This design was run with modified .lib files in place of the original ASAP7 PDK's. Gate delays, capacitances and power were changed (see the excerpt below), so these are not the results of the original ASAP7. The PDK's .lef, .gds and wire RC files are unchanged.

`src/rtl/mult_control_unit.sv`:
```
// Moore sequencer for a shift-add multiplier datapath with a start/busy/done handshake.
// Optional early termination on B==0 is enabled by defining MULT_EARLY_TERM_EN.
module mult_control_unit #(
    parameter int unsigned N = 4
) (
    input  logic clk,
    input  logic clr,
    input  logic start,
    input  logic zero,
    input  logic lsb_b,
    output logic en_a,
    output logic ld_shift_a,
    output logic en_b,
    output logic ld_shift_b,
    output logic en_p,
    output logic ld_add_p,
    output logic busy,
    output logic done
);

    localparam int unsigned CNT_W = $clog2(N + 1);

    typedef enum logic [2:0] {
        IDLE   = 3'd0,
        LOAD   = 3'd1,
        SETTLE = 3'd2,
        TEST   = 3'd3,
        ADD    = 3'd4,
        SHIFT  = 3'd5,
        DONE   = 3'd6
    } state_e;

    typedef struct packed {
        logic en_a;
        logic ld_shift_a;
        logic en_b;
        logic ld_shift_b;
        logic en_p;
        logic ld_add_p;
        logic busy;
        logic done;
    } ctrl_t;

    state_e           state_q, state_d;
    logic [CNT_W-1:0] cnt_q, cnt_d;
    ctrl_t            ctrl_q, ctrl_d;

`ifndef MULT_EARLY_TERM_EN
    logic unused_zero;
    assign unused_zero = zero;
`endif

    // Next state and counter; outputs are decoded from the next state and registered
    // so that they always reflect the state register with no input-to-output path.
    always_comb begin
        state_d = state_q;
        cnt_d   = cnt_q;
        ctrl_d  = '0;

        case (state_q)
            IDLE: begin
                if (start) begin
                    state_d = LOAD;
                end
            end
            LOAD: begin
                cnt_d   = '0;
                state_d = SETTLE;
            end
            SETTLE: state_d = TEST;
            TEST: begin
`ifdef MULT_EARLY_TERM_EN
                if (zero) begin
                    state_d = DONE;
                end else if (cnt_q == CNT_W'(N)) begin
                    state_d = DONE;
                end else if (lsb_b) begin
                    state_d = ADD;
                end else begin
                    state_d = SHIFT;
                end
`else
                if (cnt_q == CNT_W'(N)) begin
                    state_d = DONE;
                end else if (lsb_b) begin
                    state_d = ADD;
                end else begin
                    state_d = SHIFT;
                end
`endif
            end
            ADD:   state_d = SHIFT;
            SHIFT: begin
                cnt_d   = cnt_q + CNT_W'(1);
                state_d = SETTLE;
            end
            DONE:    state_d = IDLE;
            default: state_d = IDLE;
        endcase

        case (state_d)
            LOAD: begin
                ctrl_d.en_a = 1'b1;
                ctrl_d.en_b = 1'b1;
                ctrl_d.en_p = 1'b1;
                ctrl_d.busy = 1'b1;
            end
            SETTLE, TEST: ctrl_d.busy = 1'b1;
            ADD: begin
                ctrl_d.en_p     = 1'b1;
                ctrl_d.ld_add_p = 1'b1;
                ctrl_d.busy     = 1'b1;
            end
            SHIFT: begin
                ctrl_d.en_a       = 1'b1;
                ctrl_d.ld_shift_a = 1'b1;
                ctrl_d.en_b       = 1'b1;
                ctrl_d.ld_shift_b = 1'b1;
                ctrl_d.busy       = 1'b1;
            end
            DONE: begin
                ctrl_d.busy = 1'b1;
                ctrl_d.done = 1'b1;
            end
            default: ctrl_d = '0;
        endcase
    end

    always_ff @(posedge clk) begin
        if (clr) begin
            state_q <= IDLE;
            cnt_q   <= '0;
            ctrl_q  <= '0;
        end else begin
            state_q <= state_d;
            cnt_q   <= cnt_d;
            ctrl_q  <= ctrl_d;
        end
    end

    assign en_a       = ctrl_q.en_a;
    assign ld_shift_a = ctrl_q.ld_shift_a;
    assign en_b       = ctrl_q.en_b;
    assign ld_shift_b = ctrl_q.ld_shift_b;
    assign en_p       = ctrl_q.en_p;
    assign ld_add_p   = ctrl_q.ld_add_p;
    assign busy       = ctrl_q.busy;
    assign done       = ctrl_q.done;

endmodule

```
`config.mk`:
```
export PLATFORM = asap7
export DESIGN_NAME = mult_control_unit
export DESIGN_NICKNAME = d
export VERILOG_FILES = /design/src/rtl/mult_control_unit.sv
export SDC_FILE = /design/constraint.sdc
export NUM_CORES = 1
export LEC_CHECK = 0
export BC_NLDM_LIB_FILES = /design/modified/asap7sc7p5t_AO_RVT_FF_nldm_211120.lib /design/modified/asap7sc7p5t_INVBUF_RVT_FF_nldm_220122.lib /design/modified/asap7sc7p5t_OA_RVT_FF_nldm_211120.lib /design/modified/asap7sc7p5t_SIMPLE_RVT_FF_nldm_211120.lib /design/modified/asap7sc7p5t_SEQ_RVT_FF_nldm_220123.lib
export BUFFER_PORTS_ARGS = -buffer_cell BUFx2_ASAP7_75t_R
export CORE_AREA = 1 1 5.1 5.3
export CORNER = BC
export DETAILED_ROUTE_END_ITERATION = 10
export DIE_AREA = 0 0 6.1 6.3
export PLACE_DENSITY_LB_ADDON = 0.3
export SYNTH_ARGS = -nofsm -noshare
export SYNTH_HDL_FRONTEND = slang
export SYNTH_SLANG_ARGS = --single-unit
```
`constraint.sdc`:
```
# times in ps, capacitances in fF
create_clock -name clk -period 100 [get_ports clk]
set_input_delay 0 -clock clk [delete_from_list [all_inputs] [get_ports clk]]
set_output_delay 0 -clock clk [all_outputs]
set_load 5 [all_outputs]
```
`asap7_excerpts/config.mk`:
```
# From asap7/config.mk (excerpt)
# A value set with ?= is a default, which the design's own settings replace.
export DONT_USE_CELLS          = *x1p*_ASAP7* *xp*_ASAP7*
export DONT_USE_CELLS          += SDF* ICG*
export IO_PLACER_H             ?= M4
export IO_PLACER_V             ?= M5
export MIN_ROUTING_LAYER       ?= M2
export MIN_CLK_ROUTING_LAYER   ?= M4
export MAX_ROUTING_LAYER       ?= M7
```
`asap7_excerpts/tech.lef`:
```
# From asap7/lef/asap7_tech_1x_201209.lef (excerpt)
LAYER M2
  TYPE ROUTING ;
  DIRECTION HORIZONTAL ;
  WIDTH 0.018 ;
  PITCH 0.045 0.036 ;
END M2
LAYER M3
  TYPE ROUTING ;
  DIRECTION VERTICAL ;
  PITCH 0.036 ;
  WIDTH 0.018 ;
END M3
LAYER M4
  TYPE ROUTING ;
  DIRECTION HORIZONTAL ;
  PITCH 0.048 ;
  WIDTH 0.024 ;
END M4
LAYER M5
  TYPE ROUTING ;
  DIRECTION VERTICAL ;
  PITCH 0.048 ;
  WIDTH 0.024 ;
END M5
LAYER M6
  TYPE ROUTING ;
  DIRECTION HORIZONTAL ;
  PITCH 0.064 ;
  WIDTH 0.032 ;
END M6
LAYER M7
  TYPE ROUTING ;
  DIRECTION VERTICAL ;
  PITCH 0.064 ;
  WIDTH 0.032 ;
  TYPE ROUTING ;
  DIRECTION VERTICAL ;
END M7
# From asap7/lef/asap7sc7p5t_28_R_1x_220121a.lef (excerpt)
SITE asap7sc7p5t
  CLASS CORE ;
  SIZE 0.054 BY 0.270 ;
END asap7sc7p5t
```
`asap7_excerpts/setRC.tcl`:
```
# From asap7/setRC.tcl (excerpt)
# kohm/um and fF/um, for estimates until the routed wires are extracted.
set_layer_rc -layer M2 -resistance 4.62311E-02 -capacitance 1.84542E-01
set_layer_rc -layer M3 -resistance 3.63251E-02 -capacitance 1.53955E-01
set_layer_rc -layer M4 -resistance 2.03083E-02 -capacitance 1.89434E-01
set_layer_rc -layer M5 -resistance 1.93005E-02 -capacitance 1.71593E-01
set_layer_rc -layer M6 -resistance 1.18619E-02 -capacitance 1.76146E-01
set_layer_rc -layer M7 -resistance 1.25311E-02 -capacitance 1.47030E-01
set_wire_rc -signal -resistance 3.23151E-02 -capacitance 1.73323E-01
set_wire_rc -clock -resistance 5.13971E-02 -capacitance 1.44549E-01
```
`asap7_excerpts/modified/cells.lib`:
```
/* Modified .lib (not the original ASAP7 values) */
/* Excerpt of the modified library that the flow read. It holds, for a selection of cell families,
   the type with the most instances after synthesis of the first run. Some cells of the worst setup
   path after layout of the first run are included. Delay tables are given for some arcs of that
   path, cut to the rows and columns near its slews and loads. Where several tables fit an arc's
   edges, the slowest sets its delay; tables that set no delay on this path are left out. The other
   tables are samples, cut to their first index points. Units and nominal conditions, the same in
   each file, are given once. Other cells, attributes and tables are omitted. */
/* /design/modified/asap7sc7p5t_AO_RVT_FF_nldm_211120.lib (modified) */
library (asap7sc7p5t_AO_RVT_FF_nldm_211120) {
  delay_model : table_lookup;
  capacitive_load_unit (1,ff);
  leakage_power_unit : "1pW";
  time_unit : "1ps";
  voltage_unit : "1V";
  input_threshold_pct_fall : 50;
  input_threshold_pct_rise : 50;
  nom_voltage : 0.77;
  output_threshold_pct_fall : 50;
  output_threshold_pct_rise : 50;
  slew_lower_threshold_pct_fall : 10;
  slew_lower_threshold_pct_rise : 10;
  slew_upper_threshold_pct_fall : 90;
  slew_upper_threshold_pct_rise : 90;
  lu_table_template (delay_template_7x7_x1) {
    variable_1 : input_net_transition;
    variable_2 : total_output_net_capacitance;
  }
  cell (AO32x1_ASAP7_75t_R) {
    area : 0.11664;
    pin (Y) {
      direction : output;
      function : "(A1 * A2 * A3) + (B1 * B2)";
      max_capacitance : 46.08;
      timing () {
        related_pin : "A2";
        timing_sense : positive_unate;
        timing_type : combinational;
        when : "(A1 * A3 * B1 * !B2)";
        cell_fall (delay_template_7x7_x1) {
          index_1 ("5, 10, 20");
          index_2 ("0.72, 1.44");
          values ( \
            "18.623, 20.867", \
            "19.685, 21.9319", \
            "21.7979, 24.0383" \
          );
        }
      }
    }
    pin (A1) {
      direction : input;
      capacitance : 0.472543;
    }
    pin (A2) {
      direction : input;
      capacitance : 0.399276;
    }
    pin (A3) {
      direction : input;
      capacitance : 0.439831;
    }
    pin (B1) {
      direction : input;
      capacitance : 0.413023;
    }
    pin (B2) {
      direction : input;
      capacitance : 0.376626;
    }
  }
  cell (AOI21x1_ASAP7_75t_R) {
    area : 0.11664;
    leakage_power () {
      value : 58.1707;
    }
    pin (Y) {
      direction : output;
      function : "(!A1 * !B) + (!A2 * !B)";
      max_capacitance : 23.04;
    }
    pin (A1) {
      direction : input;
      capacitance : 1.05382;
    }
    pin (A2) {
      direction : input;
      capacitance : 0.926304;
    }
    pin (B) {
      direction : input;
      capacitance : 1.05538;
    }
  }
}
/* /design/modified/asap7sc7p5t_INVBUF_RVT_FF_nldm_220122.lib (modified) */
library (asap7sc7p5t_INVBUF_RVT_FF_nldm_211120) {
  lu_table_template (delay_template_7x7_x1) {
    variable_1 : input_net_transition;
    variable_2 : total_output_net_capacitance;
  }
  power_lut_template (power_template_7x7_x1) {
    variable_1 : input_transition_time;
    variable_2 : total_output_net_capacitance;
  }
  cell (BUFx2_ASAP7_75t_R) {
    area : 0.0729;
    leakage_power () {
      value : 76.5412;
    }
    pin (Y) {
      direction : output;
      function : "A";
      max_capacitance : 92.16;
      timing () {
        related_pin : "A";
        timing_sense : positive_unate;
        timing_type : combinational;
        cell_rise (delay_template_7x7_x1) {
          index_1 ("5, 10");
          index_2 ("1.44, 2.88");
          values ( \
            "7.82813, 9.23894", \
            "8.76875, 10.176" \
          );
        }
      }
    }
    pin (A) {
      direction : input;
      capacitance : 0.582812;
    }
  }
  cell (INVx1_ASAP7_75t_R) {
    area : 0.04374;
    leakage_power () {
      value : 43.7057;
    }
    pin (Y) {
      direction : output;
      function : "!A";
      max_capacitance : 46.08;
      timing () {
        related_pin : "A";
        timing_sense : negative_unate;
        timing_type : combinational;
        cell_rise (delay_template_7x7_x1) {
          index_1 ("5, 10");
          index_2 ("0.72, 1.44, 2.88");
          values ( \
            "3.50068, 4.83177, 7.43825", \
            "4.49689, 5.96524, 8.55998" \
          );
        }
      }
      internal_power () {
        related_pin : "A";
        rise_power (power_template_7x7_x1) {
          index_1 ("5, 10, 20");
          index_2 ("0.72, 1.44");
          values ( \
            "0.148308, 0.152744", \
            "0.142795, 0.145465", \
            "0.144721, 0.145764" \
          );
        }
      }
    }
    pin (A) {
      direction : input;
      capacitance : 0.567484;
    }
  }
}
/* /design/modified/asap7sc7p5t_OA_RVT_FF_nldm_211120.lib (modified) */
library (asap7sc7p5t_OA_RVT_FF_nldm_211120) {
  lu_table_template (delay_template_7x7_x1) {
    variable_1 : input_net_transition;
    variable_2 : total_output_net_capacitance;
  }
  power_lut_template (power_template_7x7_x1) {
    variable_1 : input_transition_time;
    variable_2 : total_output_net_capacitance;
  }
  cell (OA211x2_ASAP7_75t_R) {
    area : 0.11664;
    leakage_power () {
      value : 150.522;
    }
    pin (Y) {
      direction : output;
      function : "(A1 * B * C) + (A2 * B * C)";
      max_capacitance : 92.16;
      timing () {
        related_pin : "A1";
        timing_sense : positive_unate;
        timing_type : combinational;
        cell_rise (delay_template_7x7_x1) {
          index_1 ("5, 10, 20");
          index_2 ("1.44, 2.88, 5.76");
          values ( \
            "15.2936, 17.5724, 21.336", \
            "16.4152, 18.6183, 22.4001", \
            "18.5746, 20.8312, 24.5987" \
          );
        }
      }
      internal_power () {
        related_pin : "C";
        when : "(!A1 * A2 * B)";
        rise_power (power_template_7x7_x1) {
          index_1 ("5, 10, 20");
          index_2 ("1.44, 2.88");
          values ( \
            "0.278152, 0.285423", \
            "0.275572, 0.282598", \
            "0.272371, 0.278306" \
          );
        }
      }
    }
    pin (A1) {
      direction : input;
      capacitance : 0.427521;
    }
    pin (A2) {
      direction : input;
      capacitance : 0.450631;
    }
    pin (B) {
      direction : input;
      capacitance : 0.345243;
    }
    pin (C) {
      direction : input;
      capacitance : 0.353336;
    }
  }
}
/* /design/modified/asap7sc7p5t_SIMPLE_RVT_FF_nldm_211120.lib (modified) */
library (asap7sc7p5t_SIMPLE_RVT_FF_nldm_250407) {
  lu_table_template (delay_template_7x7) {
    variable_1 : input_net_transition;
    variable_2 : total_output_net_capacitance;
  }
  cell (AND3x1_ASAP7_75t_R) {
    area : 0.08748;
    cell_leakage_power : 64.4823;
    leakage_power () {
      value : 64.4823;
    }
    pin (Y) {
      direction : output;
      function : "(A * B * C)";
      max_capacitance : 46.08;
      timing () {
        related_pin : "A";
        timing_sense : positive_unate;
        timing_type : combinational;
        cell_rise (delay_template_7x7) {
          index_1 ("5, 10");
          index_2 ("0.72, 1.44");
          values ( \
            "9.29995, 10.8114", \
            "10.0414, 11.5444" \
          );
        }
      }
    }
    pin (A) {
      direction : input;
      capacitance : 0.58799;
    }
    pin (B) {
      direction : input;
      capacitance : 0.551202;
    }
    pin (C) {
      direction : input;
      capacitance : 0.580875;
    }
  }
  cell (NAND2x1_ASAP7_75t_R) {
    area : 0.08748;
    cell_leakage_power : 47.4648;
    leakage_power () {
      value : 47.4648;
    }
    pin (Y) {
      direction : output;
      function : "(!A) + (!B)";
      max_capacitance : 46.08;
      timing () {
        related_pin : "A";
        timing_sense : negative_unate;
        timing_type : combinational;
        cell_rise (delay_template_7x7) {
          index_1 ("5, 10, 20");
          index_2 ("0.72, 1.44, 2.88");
          values ( \
            "4.03257, 5.07374, 7.09764", \
            "4.88487, 5.93226, 7.96994", \
            "6.39304, 7.63927, 9.75728" \
          );
        }
      }
    }
    pin (A) {
      direction : input;
      capacitance : 0.841604;
    }
    pin (B) {
      direction : input;
      capacitance : 0.842829;
    }
  }
  cell (NOR2x1_ASAP7_75t_R) {
    area : 0.08748;
    cell_leakage_power : 59.176;
    leakage_power () {
      value : 59.176;
    }
    pin (Y) {
      direction : output;
      function : "(!A * !B)";
      max_capacitance : 46.08;
      timing () {
        related_pin : "A";
        timing_sense : negative_unate;
        timing_type : combinational;
        cell_rise (delay_template_7x7) {
          index_1 ("5, 10");
          index_2 ("0.72, 1.44, 2.88");
          values ( \
            "5.35426, 6.84497, 9.76061", \
            "6.316, 7.85429, 10.7845" \
          );
        }
      }
    }
    pin (A) {
      direction : input;
      capacitance : 1.05676;
    }
    pin (B) {
      direction : input;
      capacitance : 1.07106;
    }
  }
  cell (OR2x2_ASAP7_75t_R) {
    area : 0.08748;
    pin (Y) {
      direction : output;
      function : "(A) + (B)";
      max_capacitance : 92.16;
      timing () {
        related_pin : "B";
        timing_sense : positive_unate;
        timing_type : combinational;
        cell_fall (delay_template_7x7) {
          index_1 ("5, 10");
          index_2 ("1.44, 2.88");
          values ( \
            "9.89725, 11.3901", \
            "10.8066, 12.3021" \
          );
        }
      }
    }
    pin (A) {
      direction : input;
      capacitance : 0.424848;
    }
    pin (B) {
      direction : input;
      capacitance : 0.423311;
    }
  }
  cell (OR3x4_ASAP7_75t_R) {
    area : 0.13122;
    cell_leakage_power : 145.488;
    leakage_power () {
      value : 145.488;
    }
    pin (Y) {
      direction : output;
      function : "(A) + (B) + (C)";
      max_capacitance : 184.32;
    }
    pin (A) {
      direction : input;
      capacitance : 0.484291;
    }
    pin (B) {
      direction : input;
      capacitance : 0.453849;
    }
    pin (C) {
      direction : input;
      capacitance : 0.475283;
    }
  }
  cell (OR4x1_ASAP7_75t_R) {
    area : 0.10206;
    pin (Y) {
      direction : output;
      function : "(A) + (B) + (C) + (D)";
      max_capacitance : 46.08;
      timing () {
        related_pin : "B";
        timing_sense : positive_unate;
        timing_type : combinational;
        cell_fall (delay_template_7x7) {
          index_1 ("20, 40, 80");
          index_2 ("0.72, 1.44");
          values ( \
            "16.364, 18.1136", \
            "18.7124, 20.5302", \
            "22.4207, 24.2754" \
          );
        }
      }
    }
    pin (A) {
      direction : input;
      capacitance : 0.486128;
    }
    pin (B) {
      direction : input;
      capacitance : 0.454097;
    }
    pin (C) {
      direction : input;
      capacitance : 0.453127;
    }
    pin (D) {
      direction : input;
      capacitance : 0.466528;
    }
  }
}
/* /design/modified/asap7sc7p5t_SEQ_RVT_FF_nldm_220123.lib (modified) */
library (asap7sc7p5t_SEQ_RVT_FF_nldm_220123) {
  lu_table_template (delay_template_7x7) {
    variable_1 : input_net_transition;
    variable_2 : total_output_net_capacitance;
  }
  power_lut_template (passive_power_template_7x1) {
    variable_1 : input_transition_time;
  }
  cell (DFFHQNx1_ASAP7_75t_R) {
    area : 0.2916;
    leakage_power () {
      value : 103.982;
    }
    pin (QN) {
      direction : output;
      function : "IQN";
      max_capacitance : 46.08;
      timing () {
        related_pin : "CLK";
        timing_sense : non_unate;
        timing_type : rising_edge;
        cell_fall (delay_template_7x7) {
          index_1 ("5, 10, 20");
          index_2 ("2.88, 5.76, 11.52");
          values ( \
            "27.8489, 33.7851, 43.6861", \
            "28.8737, 34.8092, 44.7003", \
            "30.6893, 36.6268, 46.5382" \
          );
        }
      }
    }
    pin (CLK) {
      direction : input;
      capacitance : 0.490689;
      internal_power () {
        when : "(!D * !QN)";
        fall_power (passive_power_template_7x1) {
          index_1 ("5, 10");
          values ( \
            "0.664244, 0.658882" \
          );
        }
      }
    }
    pin (D) {
      direction : input;
      capacitance : 0.584069;
    }
    ff (IQN,IQNN) {
      clocked_on : "CLK";
      next_state : "!D";
    }
  }
}
```
(results with the modified .lib)
The excerpt's cells in the synthesized netlist of the first run

Cells by type:

| library cell     | count | area (um^2) |
|---|---|---|
| INVx1            | 13    | 0.569 |
| DFFHQNx1         | 12    | 3.499 |
| BUFx2            | 6     | 0.437 |
| NOR2x1           | 5     | 0.437 |
| OA211x2          | 4     | 0.467 |
| AOI21x1          | 3     | 0.350 |
| AND3x1           | 3     | 0.262 |
| OR3x4            | 2     | 0.262 |
| AO32x1           | 1     | 0.117 |
| OR4x1            | 1     | 0.102 |
| NAND2x1          | 1     | 0.087 |
| OR2x2            | 1     | 0.087 |
| other types (11) | 15    | 1.589 |
| all cells        | 67    | 8.267 |

Worst setup path after layout of the first run, arc by arc

With extracted wires. A load is pins plus wire; the timer also models wire resistance, so a delay can differ from the table's value at that load.

Path kind: register to register
Launch clock arrival: 17.2 ps

Arc by arc:

| library cell | pins      | edge in and out | input wire delay (ps) | input slew (ps) | output load (fF) | cell delay (ps) |
|---|---|---|---|---|---|---|
| DFFHQNx1     | CLK -> QN | rise -> fall    | 0.0                   | 8.7             | 6.89             | 35.8 |
| OR4x1        | B -> Y    | fall -> fall    | 1.4                   | 31.2            | 1.16             | 18.7 |
| OR2x2        | B -> Y    | fall -> fall    | 0.0                   | 7.7             | 2.60             | 11.5 |
| AO32x1       | A2 -> Y   | fall -> fall    | 0.2                   | 6.8             | 0.76             | 19.1 |

Arrival time: 104.1 ps
Data required time: 114.6 ps
Setup slack: 10.5 ps

(results with the modified .lib)
==> metrics.yaml, run 1 <==
route:
  totalWireLength_um: 124
  avgRoutedWirePerCell_um: 1.14
  firstDrtPassIters: 2
  drtIter0Drc: 5
  route.detailed.drc: 0
  final_antenna_net_count: 0
  viasPerCell: 5.24
  via_count: 571
floorplan:
  io_pins: 13
  initial_core_util: 0.504
  die_w_um: 6.10
  fp.coreArea_um2: 16.4
  dieArea_um2: 38.4
  num_rows: 15
  die_h_um: 6.30
worst_setup_path:
  worstRegToRegCells: 3
  rrSetupSlack_ps: 10
  crit_required_ps: 115
  r2r-start: "state_q[1]"
  critPathArrivalTime_ps: 104
  critPathCaptureType: "register"
  start_kind: "register"
  r2r-end: "en_p"
  criticalPathCategory: "reg -> reg"
  crit_fanout: 11
clocking:
  cts_buffers: 3
  cts_max_path_buffers: 2
  cts.root.buffer_cell: "BUFx2"
  cts.sinks: 12
  cts_tree: "built"
  h-tree-depth: 1
  clk_pin_slew_ps: 9
  clock_latency_ps: 17
  cts_setup_buffers: 0
place:
  hpwl_um: 92.4
  dp_cells: 104
  portBuffers: 11
  gp_congestion: 0.461
logic_synthesis:
  syn_area_per_cell_um2: 0.123
  synth_area_leader_cell: "DFFHQNx1"
  synth_xor_area_frac: 0
  synth_comb_area_leader: "simple AND/OR/NAND/NOR gates"
  yosys.area_share.simple: 0.240
  syn_nets: 72
  ys_seq_area_frac: 0.423
  yosys.cell_types.count: 23
  synthFlopType: "DFFHQNx1"
  ys_warn_count: 1
  syn_area_um2: 8.27
  synthTopCellsByArea: "DFFHQNx1, INVx1, OA211x2"
  syn_inst: 67
  yosys.area_share.adder: 0
  synthArstFlopShare: 0
  synth-seq-cells: 12
  synth_top_area_share: 0.423
  synth.most_common_cell: "INVx1"
  synth_compound_area_frac: 0.194
  ys_top_cells_by_count: "INVx1, DFFHQNx1, BUFx2"
worst_hold_path:
  whs_endpoint: "en_p"
  holdPathStages: 3
  worstHoldStart: "start"
  hp-class: "in -> reg"
final_layout:
  drive_gt1_frac: 0.443
  layout.nets: 86
  final_cells: 109
  synthToLayoutAreaGrowth_pct: 21.5
  n_antenna_cell: 0
timing:
  min_period_ps: 89.5
  drv_slew: 0
  maxSlewHeadroom: 0.893
  tns_ps: 0
  worst_pin_slew_ps: 34.4
  final_hold_viol_count: 0
  grt_setup_unrepaired: "false"
  min_period_over_period: 0.895
  fmax_mhz: 11200
  final.setup_skew_ps: 1.12
  setup-violations-final: 0
power_and_ir_drop:
  p_leak_uw: 0.00535
  power_density_nw_per_um2: 36600
  irDropWorstVdd_uv: 7110
flow_run:
  cap_violations: 0
global_routing:
  grt_pass1_vias: 499
  track_usage: 0.0420
  grt_pass1_wl_um: 200
  grt_max_degree: 12
  grt_overflow: 0
outcome:
  status: "finished, final reports clean"
## cell type report
class | instances | area (µm²)
fillers | 97 | 6.36
multi-input cells | 34 | 3.59
flip-flops and latches | 12 | 3.50
repair buffers | 16 | 1.21
well taps | 30 | 0.875
inverters | 14 | 0.656
clock buffers | 3 | 0.219
## state kept, by name, summed over array words and instances (netlist names)
signal / flops
en_p: 1
done: 1
ld_shift_b: 1
busy: 1
en_b: 1
state_q: 3
ld_add_p: 1
cnt_q: 3
## power by group
part / total (µW) / internal, µW / switching (µW)
registers: 192 / 182 / 9.46
logic: 91.8 / 45.2 / 46.6
clock network: 84.0 / 31.1 / 52.9
total: 367 / 258 / 109
## layout by cell type, fill, tap and decap left out, types with 2 or more instances in the layout
cell      instances
DFFHQNx1         12
INVx1            13
BUFx3             3
OR3x4             2
OA21x2            4
AND3x1            3
AND5x1            2
OA211x2           4
AOI21x1           3
NOR2x1            5
BUFx2            16
## critical path, stage by stage (launching register included)
cell and delay [ps]:
DFFHQNx1 36, OR4x1 19, OR2x2 11, AO32x1 19
## how the worst max path moves through the flow
| stage | start | end | slack (ps) | depth (start not counted) |
|---|---|---|---|---|
| 6_report | state_q[1] | en_p | 10 | 3 |
| 5_1_grt | state_q[1] | en_p | 9 | 3 |
| 4_1_cts | state_q[1] | en_p | 12 | 3 |
| 3_5_place_dp | state_q[1] | en_p | 10 | 3 |
| 3_3_place_gp | state_q[1] | en_p | 10 | 3 |
| 2_1_floorplan | state_q[2] | en_p | 5 | 5 |
## stage by stage
stage / total power, µW / utilization / area, µm² / hold WS (ps) / setup slack (ps)
final: 367 / 0.612 / 10.0 / 0.884 / 10.5
after global routing: 377 / 0.612 / 10.0 / 0.380 / 8.97
after CTS: 369 / 0.612 / 10.0 / 0.691 / 11.7
after detailed placement: 286 / 0.590 / 9.68 / 10.1 / 10.1
after global placement: 285 / 0.590 / 9.68 / 10.0 / 10.3
after floorplan: 273 / - / 8.27 / 8.98 / 4.51
## layer usage
| layer | wire length [µm] | part of all wire | global-route usage |
|---|---|---|---|
| M3 | 58 | 0.47 | 0.0740 |
| M7 | 0 | 0 | 0 |
| M6 | 0 | 0 | 0 |
| M5 | 5 | 0.040 | 0.0239 |
| M2 | 45 | 0.36 | 0.0853 |
| M4 | 15 | 0.12 | 0.0252 |
## timing repair
action,4_1_cts,5_1_grt
gates resized for setup,0,0
endpoints found under the hold margin,5,0
hold buffers,2,0
## cells by family after synthesis
| family | Yosys count |
|---|---|
| buffers and inverters | 21 |
| and+or+nand+nor | 20 |
| AOI/OAI and AO/OA | 14 |
| DFF | 12 |
(Power assumes the default switching activity.)
==> inputs of run 2 (changes only) <==
- CORE_AREA: 1 1 5.1 5.3 -> 1.5 1.5 5.6 5.8
- CTS_BUF_LIST: unset -> BUFx8_ASAP7_75t_R BUFx16f_ASAP7_75t_R
- DIE_AREA: 0 0 6.1 6.3 -> 0 0 7.1 7.3
(results with the modified .lib)
==> run 2 against run 1 <==
- clock power is 92% higher
- design area is 3.8% higher
- maximum frequency is 0.64% lower
- largest cell class unchanged
- largest power group unchanged
- highest routed layer unchanged
==> metrics.yaml, run 2 (same netlist as run 1, synthesis figures left out) <==
power_and_ir_drop:
  power.share.clock: 0.360  # +0.131
  p_comb_frac: 0.208  # -0.042
  seqPwrFrac: 0.432  # -0.089
  cellInternalPower_uw: 333  # +29%
  power_density_nw_per_um2: 43000  # +18%
  p_leak_uw: 0.00568  # +6.1%
  p_switching_uw: 115  # +5.8%
  power.share.switching: 0.257  # -0.0393
  finalPower_uw: 448  # +22%
  irDropWorstVdd_uv: 10600  # +49%
route:
  drt-m2-wl_um: 59  # +31%
  drtIter0Drc: 0  # -5
  final_antenna_net_count: 0  # unchanged
  viasPerCell: 5.62  # +7.2%
  firstDrtPassIters: 1  # -1
  route.detailed.drc: 0  # unchanged
  wl_m3_um: 64  # +10%
  wl_m4_um: 12  # -20%
  totalWireLength_um: 141  # +14%
  via_count: 618  # +8.2%
  avgRoutedWirePerCell_um: 1.28  # +13%
worst_setup_path:
  criticalPathCategory: "reg -> reg"
  r2r-end: "en_p"
  critPathCaptureType: "register"
  worstRegToRegCells: 3  # unchanged
  cp_num_buf_inv: 0  # unchanged
  rrSetupSlack_ps: 10  # about the same
  crit_chain: "OR4x1, OR2x2, AO32x1"
  crit_required_ps: 115  # about the same
  critPathArrivalTime_ps: 105  # about the same
  cpPeakStageDelay_ps: 36  # about the same
  crit_fanout: 11  # unchanged
  startpoint: "state_q[1]"
  start_kind: "register"
  cp-endpoint: "en_p"
  cp_num_cells: 3  # unchanged
  worst_path_dominant_cell_family: "flip-flops"
  r2r-start: "state_q[1]"
  crit_slowest_cell: "DFFHQNx1"
timing:
  drv_slew: 0  # unchanged
  min_period_ps: 90.1  # +0.577 ps
  final_hold_viol_count: 0  # unchanged
  fmax_mhz: 11100  # -0.64%
  worst_pin_slew_ps: 35.0  # +0.661 ps
  setup_ws_ps: 9.88  # -0.577 ps
  final.setup_skew_ps: 0.495  # -0.628 ps
  grt_setup_unrepaired: "false"
  maxSlewHeadroom: 0.891  # -0.00206
  setup-violations-final: 0  # unchanged
  min_period_over_period: 0.901  # +0.00577
  tns_ps: 0  # unchanged
final_layout:
  nFillCells: 90  # -7.2%
  drive_gt1_frac: 0.450  # +0.00696
  final_cells: 110  # +0.92%
  n_antenna_cell: 0  # unchanged
  synthToLayoutAreaGrowth_pct: 26.1
  layout.nets: 87  # +1.2%
  largest_registers: "cnt_q x3, state_q x3"
  final_common_cell: "BUFx2"
  final_cell_mix: "BUFx2, INVx1, DFFHQNx1"
global_routing:
  grt_pass1_wl_um: 226  # +13%
  grt_overflow: 0  # unchanged
  track_usage: 0.0356  # -0.00641
  grt_pass1_vias: 537  # +7.6%
  grt_max_degree: 12  # unchanged
clocking:
  clock_latency_ps: 19  # +2 ps
  cts_max_path_buffers: 2  # unchanged
  cts_tree: "built"
  h-tree-depth: 1  # unchanged
  cts.sinks: 12  # unchanged
  clk_pin_slew_ps: 5  # -4 ps
  cts_resized: 0  # unchanged
  cts.root.buffer_cell: "BUFx8"
  cts_buffers: 3  # unchanged
floorplan:
  io_pins: 13  # unchanged
  die_w_um: 7.10  # +16%
  fp.coreArea_um2: 16.4  # unchanged
  dieArea_um2: 51.8  # +35%
  num_rows: 15  # unchanged
  initial_core_util: 0.504  # unchanged
  die_h_um: 7.30  # +16%
place:
  hpwl_um: 97.8  # +5.8%
  dpl_worst_slack_ps: 11.1  # +1.00 ps
  gp_congestion: 0.479  # +4.0%
  portBuffers: 11  # unchanged
  dp_cells: 104  # unchanged
flow_run:
  cap_violations: 0  # unchanged
worst_hold_path:
  hp-class: "in -> reg"
outcome:
  status: "finished, final reports clean"
[run 2: cell count changes in the layout (fill, tap and decap cells not counted)]
cell   change
BUFx8      +3
BUFx2      -2
[run 2: through the flow]
stage / util / cell area, µm² / hold WS (ps)
floorplan: - / 8.27 / 8.98
global placement: 0.590 / 9.68 / 10.1
detailed placement: 0.590 / 9.68 / 10.4
CTS: 0.636 / 10.4 / 0.940
global route: 0.636 / 10.4 / 2.37
finish: 0.636 / 10.4 / 1.49
[run 2: power groups by stage]
stage               Clock [µW]  Sequential [µW]  Combinational, µW
finish                     161              193               93.4
global route               168              194               97.0
CTS                        163              193               93.4
detailed placement           0              195               90.5
global placement             0              195               90.3
floorplan                    0              194               79.3
[run 2: worst register-to-register path, stage by stage (launching register included)]
cell and delay, ps:
DFFHQNx1 36, OR4x1 20, OR2x2 11, AO32x1 19
[run 2: routing by layer]
layer  GRT usage  part of all wire  up-vias
M1             -                 -      244
M2        0.0761              0.42      332
M3        0.0612              0.45       33
M4        0.0195             0.085        9
M5        0.0187             0.035        0
M6             0                 0        0
M7             0                 0        -
[run 2: worst min-delay path by stage]
stage,startpoint,endpoint,slack (ps),cells past startpoint
after global routing,lsb_b,ld_shift_b,2,4
final,lsb_b,ld_shift_b,1,4
after global placement,clr,ld_shift_b,10,2
after floorplan,clr,ld_shift_b,9,2
after CTS,lsb_b,ld_shift_b,0.9,4
after detailed placement,clr,ld_shift_b,10,2
[run 2: timing repair]
| action | 4_1_cts | 5_1_grt |
|---|---|---|
| setup buffers | 0 | 0 |
| endpoints found under the hold margin | 7 | 0 |
| hold buffers | 3 | 0 |
[run 2: layout make-up]
cell class                      count  area (µm²)  share of cell area
Sequential cell                    12        3.50               0.336
Inverter                           14       0.656              0.0629
Multi-Input combinational cell     34        3.59               0.344
Clock buffer                        3       0.525              0.0503
Timing Repair Buffer               17        1.28               0.123
Tap cell                           30       0.875              0.0839
==> inputs of run 3 (changes only) <==
--- a/config.mk
+++ b/config.mk
@@ -15,2 +15,3 @@
 export PLACE_DENSITY_LB_ADDON = 0.3
+export REMOVE_ABC_BUFFERS = 1
 export SYNTH_ARGS = -nofsm -noshare
--- a/constraint.sdc
+++ b/constraint.sdc
@@ -4,2 +4,2 @@
 set_output_delay 0 -clock clk [all_outputs]
-set_load 5 [all_outputs]
+set_load 10 [all_outputs]
(results with the modified .lib)
==> run 3 against run 2 <==
- non-clock buffer count unchanged
- sequential share of layout area decreased by 0.55 points
- design area rose by 1.7%
- critical path type unchanged
==> metrics.yaml, run 3 (same netlist as run 1, synthesis figures left out) <==
timing:
  min_period_ps: 85.5  # -4.65 ps
  grt_setup_unrepaired: "false"
  final_hold_viol_count: 0  # unchanged
  tns_ps: 0  # unchanged
  final.setup_skew_ps: 0.554  # +0.0587 ps
  maxSlewHeadroom: 0.914  # +0.0237
  fmax_mhz: 11700  # +5.4%
  min_period_over_period: 0.855  # -0.0465
  setup-violations-final: 0  # unchanged
  drv_slew: 0  # unchanged
  worst_pin_slew_ps: 27.5  # -7.58 ps
clocking:
  cts_buffers: 3  # unchanged
  clk_pin_slew_ps: 6  # about the same
  cts.root.buffer_cell: "BUFx8"
  cts.sinks: 12  # unchanged
  cts_tree: "built"
  cts_resized: 0  # unchanged
  h-tree-depth: 1  # unchanged
  clock_latency_ps: 19  # about the same
  cts_max_path_buffers: 2  # unchanged
power_and_ir_drop:
  p_leak_uw: 0.00581  # +2.4%
  irDropWorstVdd_uv: 12300  # +16%
  power_density_nw_per_um2: 47500  # +11%
final_layout:
  final_cell_mix: "BUFx2, INVx1, DFFHQNx1"
  final_cells: 111  # +0.91%
  layout.nets: 87  # unchanged
  largest_registers: "cnt_q x3, state_q x3"
  n_antenna_cell: 0  # unchanged
  final_common_cell: "BUFx2"
  synthToLayoutAreaGrowth_pct: 28.2
  drive_gt1_frac: 0.457  # +0.00679
worst_setup_path:
  criticalPathCategory: "reg -> reg"
  critPathArrivalTime_ps: 101  # -4 ps
  crit_required_ps: 115  # about the same
  critPathCaptureType: "register"
  crit_fanout: 9  # -2
  start_kind: "register"
worst_hold_path:
  hp-class: "in -> reg"
floorplan:
  die_w_um: 7.10  # unchanged
  io_pins: 13  # unchanged
  num_rows: 15  # unchanged
  die_h_um: 7.30  # unchanged
  fp.coreArea_um2: 16.4  # unchanged
  initial_core_util: 0.504  # unchanged
  dieArea_um2: 51.8  # unchanged
route:
  route.detailed.drc: 0  # unchanged
  viasPerCell: 5.34  # -4.9%
  totalWireLength_um: 137  # -2.8%
  via_count: 593  # -4.0%
  final_antenna_net_count: 0  # unchanged
  drtIter0Drc: 5  # +5
  avgRoutedWirePerCell_um: 1.23  # -3.7%
  firstDrtPassIters: 2  # +1
place:
  portBuffers: 11  # unchanged
  dp_cells: 104  # unchanged
  gp_congestion: 0.478  # -0.21%
  hpwl_um: 104  # +6.3%
flow_run:
  cap_violations: 0  # unchanged
global_routing:
  track_usage: 0.0357  # +0.000121
  grt_busiest_layer: "M3"
  grt_pass1_vias: 556  # +3.5%
  grtUsagem2: 0.0590  # -0.0171
  grt_util_m4: 0.0162  # -0.00324
  grt_max_degree: 10  # -2
  grt_pass1_wl_um: 222  # -1.8%
  m3_usage: 0.0763  # +0.0151
  grt_overflow: 0  # unchanged
outcome:
  status: "finished, final reports clean"
run 3: worst paths after layout:
kind	startpoint	to	slack (ps)	cells past startpoint
max reg2reg	state_q[1]	en_p	15	3
min reg2reg	state_q[0]	state_q[2]	32	2
min	lsb_b	ld_shift_b	1	4
max	state_q[1]	en_p	15	3
run 3: metrics by stage:
step                setup WS [ps]  instance area (µm²)  power, µW  hold slack, ps   util
global placement             13.6                 9.68        301            10.1  0.590
global route                 12.6                 10.6        515            1.96  0.646
CTS                          14.8                 10.6        506           0.861  0.646
finish                       14.5                 10.6        504            1.08  0.646
floorplan                    10.1                 7.74        277           -2.69      -
detailed placement           14.6                 9.68        302            10.2  0.590
run 3: repair_timing:
item | in CTS | in global routing
setup buffers | 0 | 0
hold buffers | 3 | 0
hold endpoints to repair | 7 | 0
run 3: cell type report:
cell class,count,area (µm²)
fill,97,5.80
multi-input combinational,34,3.59
sequential,12,3.50
timing repair buffer,17,1.28
tap,30,0.875
clock buffer,4,0.700
inverter,14,0.656
run 3: report_power, final:
| group | leakage, µW | internal, µW | switching [µW] |
|---|---|---|---|
| registers | 0.00135 | 184 | 8.08 |
| clock network | 0.000536 | 137 | 65.2 |
| logic | 0.00392 | 45.9 | 63.7 |
run 3: per-layer routing:
layer	wire length (µm)	vias up
M4	9	10
M3	72	30
M1	-	245
M6	0	0
M5	4	0
M7	0	-
M2	51	308
run 3: critical path, cell delays in order (launching register included):
cell and delay (ps):
DFFHQNx1 33, OR4x1 18, OR2x2 11, AO32x1 19
